==> src/rtl/btn_conditioner.sv <==
// Purpose: synchronise, debounce and arbitrate the five push-buttons into a clean
//          zero-or-one-hot level code, a one-cycle acceptance pulse and a chord lockout flag.
// Latency: outputs follow a clean edge of btn_raw by DEBOUNCE_CYCLES+2 clocks.
//          There is no backpressure; the outputs are registered levels that the consumer samples freely.
// Ports:
//   clk        system clock
//   rst_n      asynchronous active-low reset
//   btn_raw    raw, bouncing, asynchronous button pins (bit 0 clear, bits 4:1 operations)
//   buttons    conditioned code: all-zero or exactly one-hot, held while the button is pressed
//   btn_pulse  one-cycle pulse on the bit just accepted
//   lockout    high while a multi-button chord is being rejected
module btn_conditioner #(
  parameter int DEBOUNCE_CYCLES = 1_000_000,
  parameter int N_BTN           = 5
) (
  input  logic             clk,
  input  logic             rst_n,
  input  logic [N_BTN-1:0] btn_raw,
  output logic [N_BTN-1:0] buttons,
  output logic [N_BTN-1:0] btn_pulse,
  output logic             lockout
);

  localparam int CW = $clog2(DEBOUNCE_CYCLES);
  localparam logic [CW-1:0] CNT_MAX = CW'(DEBOUNCE_CYCLES - 1);

  typedef enum logic [1:0] {
    IDLE = 2'd0,
    HELD = 2'd1,
    LOCK = 2'd2
  } state_t;

  logic [N_BTN-1:0] sync1;
  logic [N_BTN-1:0] sync2;
  logic [N_BTN-1:0] deb;
  logic [CW-1:0]    cnt [N_BTN];
  state_t           state;
  logic             deb_zero;
  logic             deb_onehot;

  // Two-flop synchroniser on every pin.
  always_ff @(posedge clk or negedge rst_n) begin
    if (!rst_n) begin
      sync1 <= '0;
      sync2 <= '0;
    end else begin
      sync1 <= btn_raw;
      sync2 <= sync1;
    end
  end

  // Per-bit debouncer: the counter only advances while the synchronised level
  // disagrees with the accepted level, so any bounce back restarts it from 0.
  // The level flips on the edge where the counter sits at its terminal value.
  always_ff @(posedge clk or negedge rst_n) begin
    if (!rst_n) begin
      deb <= '0;
      for (int i = 0; i < N_BTN; i++) begin
        cnt[i] <= '0;
      end
    end else begin
      for (int i = 0; i < N_BTN; i++) begin
        if (sync2[i] == deb[i]) begin
          cnt[i] <= '0;
        end else if (cnt[i] == CNT_MAX) begin
          deb[i] <= ~deb[i];
          cnt[i] <= '0;
        end else begin
          cnt[i] <= cnt[i] + CW'(1);
        end
      end
    end
  end

  assign deb_zero   = (deb == '0);
  // Clearing the lowest set bit leaves zero only for a single set bit.
  assign deb_onehot = !deb_zero && ((deb & (deb - N_BTN'(1))) == '0);

  // Arbiter. A chord (or a leftover press after the held one is released)
  // locks the outputs off until every button has been let go.
  always_ff @(posedge clk or negedge rst_n) begin
    if (!rst_n) begin
      state     <= IDLE;
      buttons   <= '0;
      btn_pulse <= '0;
      lockout   <= 1'b0;
    end else begin
      btn_pulse <= '0;
      case (state)
        IDLE: begin
          if (deb_onehot) begin
            state     <= HELD;
            buttons   <= deb;
            btn_pulse <= deb;
          end else if (!deb_zero) begin
            state   <= LOCK;
            lockout <= 1'b1;
          end
        end
        HELD: begin
          // Extra buttons pressed while one is held are simply ignored.
          if ((deb & buttons) == '0) begin
            buttons <= '0;
            if (deb_zero) begin
              state <= IDLE;
            end else begin
              state   <= LOCK;
              lockout <= 1'b1;
            end
          end
        end
        LOCK: begin
          buttons <= '0;
          if (deb_zero) begin
            state   <= IDLE;
            lockout <= 1'b0;
          end
        end
        default: begin
          state     <= IDLE;
          buttons   <= '0;
          lockout   <= 1'b0;
        end
      endcase
    end
  end

endmodule

==> config.mk <==
export PLATFORM = ihp-sg13g2
export DESIGN_NAME = btn_conditioner
export DESIGN_NICKNAME = d
export VERILOG_FILES = /design/src/rtl/btn_conditioner.sv
export SDC_FILE = /design/constraint.sdc
export NUM_CORES = 1
export LEC_CHECK = 0
export BUFFER_PORTS_ARGS = -buffer_cell sg13g2_buf_2
export CAP_MARGIN = 20
export CORE_MARGIN = 18
export CORE_UTILIZATION = 39
export DETAILED_ROUTE_END_ITERATION = 16
export SLEW_MARGIN = 25
export SYNTH_ARGS = -nofsm -noshare
export SYNTH_HDL_FRONTEND = slang
export SYNTH_SLANG_ARGS = --single-unit
==> constraint.sdc <==
create_clock -name clk -period 1.17 [get_ports clk]
set_input_delay 0.117 -clock clk [delete_from_list [all_inputs] [get_ports clk]]
set_output_delay 0.117 -clock clk [all_outputs]
set_load 0.1 [all_outputs]
**Word-level counts from Yosys, hierarchy flattened**

Cells that the tools add are included.

- Bits in registers: 128
- Input bits: 7
- Output and inout port bits: 11
- Word-level logic and storage cells: 91

- Add/sub/neg operators: 6
- Equality and inequality tests: 17
- Multiplexer cells: 26
- Bitwise logic cells: 12
- Reduce and logical (&&, ||, !) cells: 14

Operators by type and width:

| kind | count |
|---|---|
| 20-bit two-way mux | 10 |
| 20-bit by 1-bit adder with 20-bit output (second input constant) | 5 |
| 20-bit equality test (second input constant) | 5 |
| 5-bit two-way mux | 4 |
| 5-bit logical NOT | 3 |
| 2-bit AND reduction | 6 |
| 5-bit AND | 2 |
| 2-bit two-way mux | 5 |
| 1-bit inverter | 10 |
| 5-bit one-hot mux with 2 select lines | 1 |
| 2-bit inequality test (second input constant) | 4 |
| 2-bit one-hot mux with 3 select lines | 1 |
| 3-bit AND reduction | 2 |
| 1-bit equality test | 5 |
| 5-bit by 1-bit subtractor with 5-bit output (second input constant) | 1 |
| 1-bit two-way mux | 4 |
| 3-bit inequality test (second input constant) | 1 |
| 1-bit one-hot mux with 3 select lines | 1 |
| 2-bit by 1-bit equality test with 1-bit output (second input constant) | 1 |
| 2-bit equality test (second input constant) | 1 |
| 2-bit logical NOT | 1 |
| 1-bit logical AND | 1 |
| 1-bit logical NOT | 1 |

**Longest topological paths before layout**

Gate-level depths: netlist of the first run.

- Depth in word-level cells: 6
- Depth in mapped cells: 8
- Gate-level depth less buffers: 5

**Worst setup path after synthesis of the first run**

OpenSTA, ideal clock, no wires.

- Path type: reg2reg
- From: register cnt[80] (netlist bit)
- To: register cnt[94] (netlist bit)
- Library setup time: 0.120 ns
- Data arrival time: 1.054 ns
- Required time: 1.050 ns
- Setup slack: -0.004 ns
- Stages on the path, launching flop included: 7
- Buffers on the path: 1
- Clock period less this slack: 1.174 ns
- Cells stage by stage: dfrbpq_1 buf_8 nand4_1 nor4_2 nand4_1 xor2_1 nor2_2

- Word-level cells in the longest chain between the ends: 3
- Elaborated cells between the ends (all ways): 4
- Those cells by class: add/sub: 1; eq/ne: 1; mux: 2

RTL lines:

| item | line | source |
|---|---|---|
| from (decl) | 36 | `logic [CW-1:0] cnt [N_BTN];` |
| from (signal, indexed assignment) | 69 | `cnt[i] <= cnt[i] + CW'(1);` |
| 20-bit by 1-bit adder with 20-bit output / 20-bit equality test (equally long branches) | 69, 65 |  |
| 20-bit two-way mux * | 65 | `end else if (cnt[i] == CNT_MAX) begin` |
| 20-bit two-way mux * | 63 | `if (sync2[i] == deb[i]) begin` |

Mark *: on every way between the ends. The rest lies on a longest branch, timed or not.
A chain may end at the register's enable or synchronous reset.

**Worst setup path after layout of the first run**

- From: register cnt[0] (netlist bit)
- To: register deb[4]

- Word-level cells in the longest chain between the ends: 2

RTL lines:

| item | line | source |
|---|---|---|
| 20-bit equality test | 65 |  |
| 2-bit AND reduction (no source line) | - |  |
| to (signal, indexed assignment) | 66 | `deb[i] <= ~deb[i];` |
| to (decl) | 35 | `logic [N_BTN-1:0] deb;` |

No other way between the ends.

==> results of run 1 <==
-- routing by layer --
layer	global-route usage, %	vias up	share of wire [%]
Metal5	0	-	0
Metal4	0.0319	0	1.3
Metal3	8.22	51	41
Metal2	14.0	2054	58
Metal1	-	2482	-
-- timing repair --
item	CTS	global route
gates cloned	0	0
setup buffers	2	16
hold buffers	5	0
pin swaps	1	19
endpoints found under the setup margin	11	42
gates resized for setup	1	22
endpoints found under the hold margin	5	0
-- state kept, by name, summed over array words and instances (netlist names) --
| register | cells |
|---|---|
| cnt | 100 |
| sync1 | 5 |
| state | 2 |
| lockout | 1 |
| btn_pulse | 5 |
| buttons | 5 |
| deb | 5 |
| sync2 | 5 |
-- final cells by class --
type,instances,area share (%)
multi-input cells,432,33.3
repair buffers,136,8.41
clock buffers,49,11.1
flip-flops and latches,128,46.2
inverters,25,1.00
-- worst register-to-register path, stage by stage, from the launching register on --
cell and delay, ns:
dfrbpq_1 0.18, and4_2 0.22, and3_2 0.18, nand4_1 0.20
buf_1 0.12, mux2_1 0.13
-- per-stage QoR --
step | instances | utilization (%) | setup TNS, ns | worst slack [ns] | total power [mW]
5_1_grt | 770 | 48.5 | -0.0733 | -0.0290 | 12.2
4_1_cts | 754 | 47.7 | 0 | 0.00451 | 11.9
3_5_place_dp | 698 | 41.9 | -0.156 | -0.0260 | 6.24
2_1_floorplan | 617 | - | 0 | 0.0379 | 6.12
3_3_place_gp | 698 | 41.9 | 0 | 0.0256 | 6.23
6_report | 770 | 48.5 | 0 | 0.0285 | 11.8
-- final timing paths --
check                           end  slack (ns)
max reg2reg                  deb[4]        0.03
min reg2reg                sync2[3]        0.18
max                          deb[4]        0.03
max in group asynchronous   cnt[98]        0.73
min                         cnt[31]        0.08
min in group clk           sync2[3]        0.18
-- cell families after synthesis --
group	synth area share, %
AO/OA/AOI/OAI	2.64
XOR/XNOR	12.8
buffers and inverters	3.53
flip-flops	56.4
multiplexers	0.816
AND/OR/NAND/NOR	23.8
-- power by group through the flow --
stage               combinational [mW]  clock, mW  sequential [mW]
CTS                              0.210       5.70             6.00
global route                     0.237       5.93             6.00
global placement                 0.188          0             6.04
detailed placement               0.197          0             6.05
floorplan                       0.0712          0             6.05
finish                           0.212       5.62             6.00
-- cells in the final DEF, fill, tap and decap left out, drive strengths merged, types with 6 or more instances in the layout --
master / Yosys / routed
a21oi: 9 / 9
a22oi: 6 / 6
and2: 8 / 8
and4: 11 / 11
buf: 32 / 180
dfrbpq: 128 / 128
inv: 25 / 25
nand2: 38 / 38
nand2b: 8 / 8
nand3: 34 / 34
nand4: 24 / 24
nor2: 117 / 117
nor3: 18 / 18
nor4: 21 / 21
o21ai: 13 / 13
xnor2: 57 / 57
xor2: 41 / 41
==> out/metrics.cfg, run 1 <==
[sta]
finalClockSkew_ns=0.0201
fin_crit_sh_pct=97.6
fmax_mhz=876
holdWs_ns=0.0754
drv_fanout=1
maxSlewHeadroom_pct=88.2
finalMaxSlewViolations=0
fin_crit_ns=1.14
setup_violations=0
hold_viol_final=0
worst_slew_pin_slew_ns=0.296

[floorplan]
num_rows=44
initial_utilization_pct=39.7
die_x_um=205
dieHeight_um=205
tapcell.inserted=0
core_area_mm2=0.0280
num_io_pins=18
die_area_mm2=0.0419

[routing]
routed_via_density=5.96
drtIter0Drc=236
drc=0
wirelength_um=16600
wl_per_cell_um=21.6
drtAntennaViolNets=0
firstDrtPassIters=4
dr_wl_metal4_um=210
vias=4587
wl_metal2_um=9580
wl_metal3_um=6830

[yosys]
yosysSeqAreaShare_pct=56.4
yosysWarnings=1
synth.top_cell.area_share_pct=56.4
yosysMostFrequentCell=dfrbpq_1
postSynthRegisterBits=128
synthFlopType=dfrbpq_1
synth_area_per_cell_um2=18.0
syn_area_mm2=0.0111
synthTopCellsByArea=dfrbpq_1 56%, nor2_1 7.4%, xnor2_1 7.4%, xor2_1 5.4%, nand3_1 2.8%
synthCells=617
yosysUniqueCellTypes=29
yosys-top-cells-count=128 x dfrbpq_1, 114 x nor2_1, 57 x xnor2_1, 41 x xor2_1, 38 x nand2_1
syn_nets=624
yosysTopAreaCell=dfrbpq_1

[outcome]
failed_checks=fanout limit
status=complete, but fails checks

[placement]
dp_hpwl_um=11700
gp_congestion=0.445
port_buffers=17
placed_area_mm2=0.0118

[power_and_ir_drop]
ir_worst_vdd_uv=26000
power_frac_seq_pct=50.7
swShare_pct=14.6
p_switching_mw=1.73
cellInternalPower_mw=10.1
p_per_area_mw_per_mm2=871
p_clk_share_pct=47.5
p_comb_share_pct=1.8
power_leakage_nw=985

[cells_and_area]
final_area_mm2=0.0136
nets=779
n_antenna_cell=0
drive_gt1_share_pct=14.7
syn2layout_area_growth_pct=22.3
seq_area_mm2=0.00628
multi_input_area_mm2=0.00453
n_fill_cell=1590

[clocking]
clock_sinks=128
clockBufferDepth=3
path_clk_slew_ns=0.03
cts_tree=done
cts_root_buf=buf_8
h-tree-depth=5
clk_latency_ns=0.38
numCtsBuffers=49

[global_routing]
grt_pass1_vias=4774
antenna_found_initial=0
grt-ovfl-total=0
grtUsageTotal_pct=5.41
grt_pass1_wl_um=27100
grt_start_max_net_pins=17

[critical_path]
critPathKind=reg2reg
crit_required_ns=1.41
worst_path_dominant_cell_family=simple AND/OR/NAND/NOR gates
crit_slowest_cell=and4_2
reg2reg_depth=5
crit_fanout=5
max_stage_delay_ns=0.22
crit_path_end_kind=register
worstPathArrival_ns=1.38
crit_chain=and4_2 > and3_2 > nand4_1 > buf_1 > mux2_1
path_depth=5
cp_num_buf_inv=1
rr_startpoint=cnt[0]
crit_path_start=cnt[0]
startpoint_type=register

[run]
max_cap_viol_count=0

[hold_path]
hold_path_class=in2async

No activity file was read; power rests on OpenSTA's default activity.
==> run 2, diff against run 1 <==
Settings changed: PLACE_DENSITY from default to 0.64.
==> out/metrics.cfg, run 2 (synthesis results as in run 1) <==
[critical_path]
max_stage_delay_ns=0.18  ; was 0.22 ns
crit_fanout=5  ; unchanged
crit_path_end_kind=register  ; unchanged
startpoint_type=register  ; unchanged
rr_startpoint=cnt[63]  ; was cnt[0]
cpMostUsedCell=buf_2
r2r_end=cnt[78]  ; was deb[4]
crit_chain=nand4_1 > buf_2 > nor2_2 > nand3_1 > buf_2 > o21ai_1 > a21oi_1  ; was and4_2 > and3_2 > nand4_1 > buf_1 > mux2_1
critPathKind=reg2reg  ; unchanged
crit_slowest_cell=dfrbpq_2  ; was and4_2
worstPathArrival_ns=1.39  ; was 1.38 ns
crit_required_ns=1.41  ; about the same
reg2reg_depth=7  ; was 5
r2r_setup_slack_ns=0.02  ; was 0.03 ns

[sta]
maxSlewHeadroom_pct=89.9  ; was 88.2%
worst_slew_pin_slew_ns=0.253  ; was 0.296 ns
finalClockSkew_ns=0.00498  ; was 0.0201 ns
setup_violations=0  ; unchanged
fmax_mhz=869  ; was 876 MHz
fin_crit_ns=1.15  ; was 1.14 ns
rsz0062_at_grt=true
fin_crit_sh_pct=98.3  ; was 97.6%
hold_viol_final=0  ; unchanged
finalMaxSlewViolations=0  ; unchanged
holdWs_ns=0.0174  ; was 0.0754 ns
drv_fanout=1  ; unchanged

[power_and_ir_drop]
p_comb_share_pct=1.8  ; about the same
p_switching_mw=1.69  ; was 1.73 mW
cellInternalPower_mw=10.1  ; about the same
power_leakage_nw=986  ; was 985 nW
p_clk_share_pct=47.4  ; was 47.5%
ir_worst_vdd_uv=9670  ; was 26,000 uV
power_frac_seq_pct=50.9  ; was 50.7%
swShare_pct=14.3  ; was 14.6%
p_per_area_mw_per_mm2=864  ; was 871 mW/mm2

[cells_and_area]
nets=777  ; was 779
n_fill_cell=1571  ; was 1,590
syn2layout_area_growth_pct=22.9  ; was 22.3%
top_register=cnt  ; unchanged
final_cell_mix=125 x dfrbpq_1, 111 x nor2_1, 86 x buf_1  ; was 125 x dfrbpq_1, 111 x nor2_1, 89 x buf_1
instances_no_fill=768  ; was 770
layout_commonest_cell=dfrbpq_1  ; unchanged
drive_gt1_share_pct=15.6  ; was 14.7%
largest_reg_flops=100  ; unchanged
n_antenna_cell=0  ; unchanged

[global_routing]
grt_pass1_wl_um=27100  ; about the same
grt_start_max_net_pins=17  ; unchanged
grtUsageTotal_pct=5.40  ; was 5.41%
antenna_found_initial=0  ; unchanged
grt-ovfl-total=0  ; unchanged
grt_pass1_vias=4624  ; was 4,774

[placement]
placed_cells=704  ; was 698
gp_congestion=0.454  ; was 0.445
dp_hpwl_um=11600  ; was 11,700 um
port_buffers=17  ; unchanged

[routing]
drtAntennaViolNets=0  ; unchanged
drtIter0Drc=283  ; was 236
drc=0  ; unchanged
vias=4607  ; was 4,587
firstDrtPassIters=4  ; unchanged
wl_per_cell_um=21.4  ; was 21.6 um
wirelength_um=16500  ; was 16,600 um
routed_via_density=6.00  ; was 5.96

[floorplan]
tapcell.inserted=0  ; unchanged
num_rows=44  ; unchanged
die_x_um=205  ; unchanged
core_area_mm2=0.0280  ; unchanged
die_area_mm2=0.0419  ; unchanged
dieHeight_um=205  ; unchanged
num_io_pins=18  ; unchanged
initial_utilization_pct=39.7  ; unchanged

[run]
max_cap_viol_count=0  ; unchanged

[clocking]
clockBufferDepth=3  ; unchanged
h-tree-depth=5  ; unchanged
cts_tree=done  ; unchanged
cts_root_buf=buf_8  ; unchanged
clock_sinks=128  ; unchanged
clk_latency_ns=0.37  ; was 0.38 ns
numCtsBuffers=49  ; unchanged
path_clk_slew_ns=0.02  ; was 0.03 ns

[outcome]
status=complete, but fails checks  ; unchanged
failed_checks=fanout limit  ; unchanged

[hold_path]
hold_path_class=in2async  ; unchanged

==> run 2: power groups by stage <==
| stage | Clock, mW | Sequential, mW | Combinational [mW] |
|---|---|---|---|
| 3_5_place_dp | 0 | 6.04 | 0.199 |
| 4_1_cts | 5.66 | 6.00 | 0.210 |
| 2_1_floorplan | 0 | 6.05 | 0.0712 |
| 6_report | 5.59 | 6.00 | 0.209 |
| 3_3_place_gp | 0 | 6.04 | 0.191 |
| 5_1_grt | 5.88 | 6.00 | 0.235 |
==> run 2: worst max path at each step <==
stage            start      end  slack (ns)  depth (start not counted)
2_1_floorplan  cnt[80]  cnt[94]        0.04                          6
3_3_place_gp   cnt[42]  cnt[59]        0.05                          5
3_5_place_dp   cnt[23]  cnt[37]        0.03                          5
4_1_cts         cnt[3]  cnt[15]       0.006                          6
5_1_grt        cnt[63]   deb[1]       -0.06                          6
6_report       cnt[63]  cnt[78]        0.02                          7
==> run 2: layout make-up <==
| cell class | instances | area (um2) | area share [%] |
|---|---|---|---|
| Inverter | 25 | 136 | 0.997 |
| Sequential cell | 128 | 6280 | 46.0 |
| Multi-Input combinational cell | 432 | 4590 | 33.6 |
| Timing Repair Buffer | 134 | 1150 | 8.40 |
| Clock buffer | 49 | 1500 | 11.0 |
==> run 2: routing by layer <==
layer	vias up	global-route usage (%)	share of wire [%]	wire length, um
Metal1	2484	-	-	-
Metal2	2021	13.7	56	9180
Metal3	97	8.45	42	6840
Metal4	5	0.0531	2.5	417
Metal5	-	0	0.17	28
==> run 2: worst max-delay path, delay by kind of cell (launching register included) <==
family,cells,cell delay (ns)
compound gates,2,0.17
flops,1,0.18
simple gates,3,0.42
buf+inv,2,0.26
==> run 2: per-stage QoR <==
stage          power [mW]  util [%]  setup WS, ns  cell area (um2)  TNS, ns
2_1_floorplan        6.12         -        0.0379            11100        0
3_3_place_gp         6.23      42.2        0.0456            11800        0
3_5_place_dp         6.24      42.2        0.0265            11800        0
4_1_cts              11.9      47.8       0.00569            13400        0
5_1_grt              12.1      48.7       -0.0600            13700   -0.347
6_report             11.8      48.7        0.0196            13700        0
==> run 2: what timing repair did <==
| action | 4_1_cts | 5_1_grt |
|---|---|---|
| gates resized for setup | 0 | 31 |
| hold buffers | 5 | 0 |
| hold endpoints to repair | 5 | 0 |
| setup buffers | 0 | 10 |
| pin swaps | 3 | 17 |
| endpoints found under the setup margin | 2 | 50 |
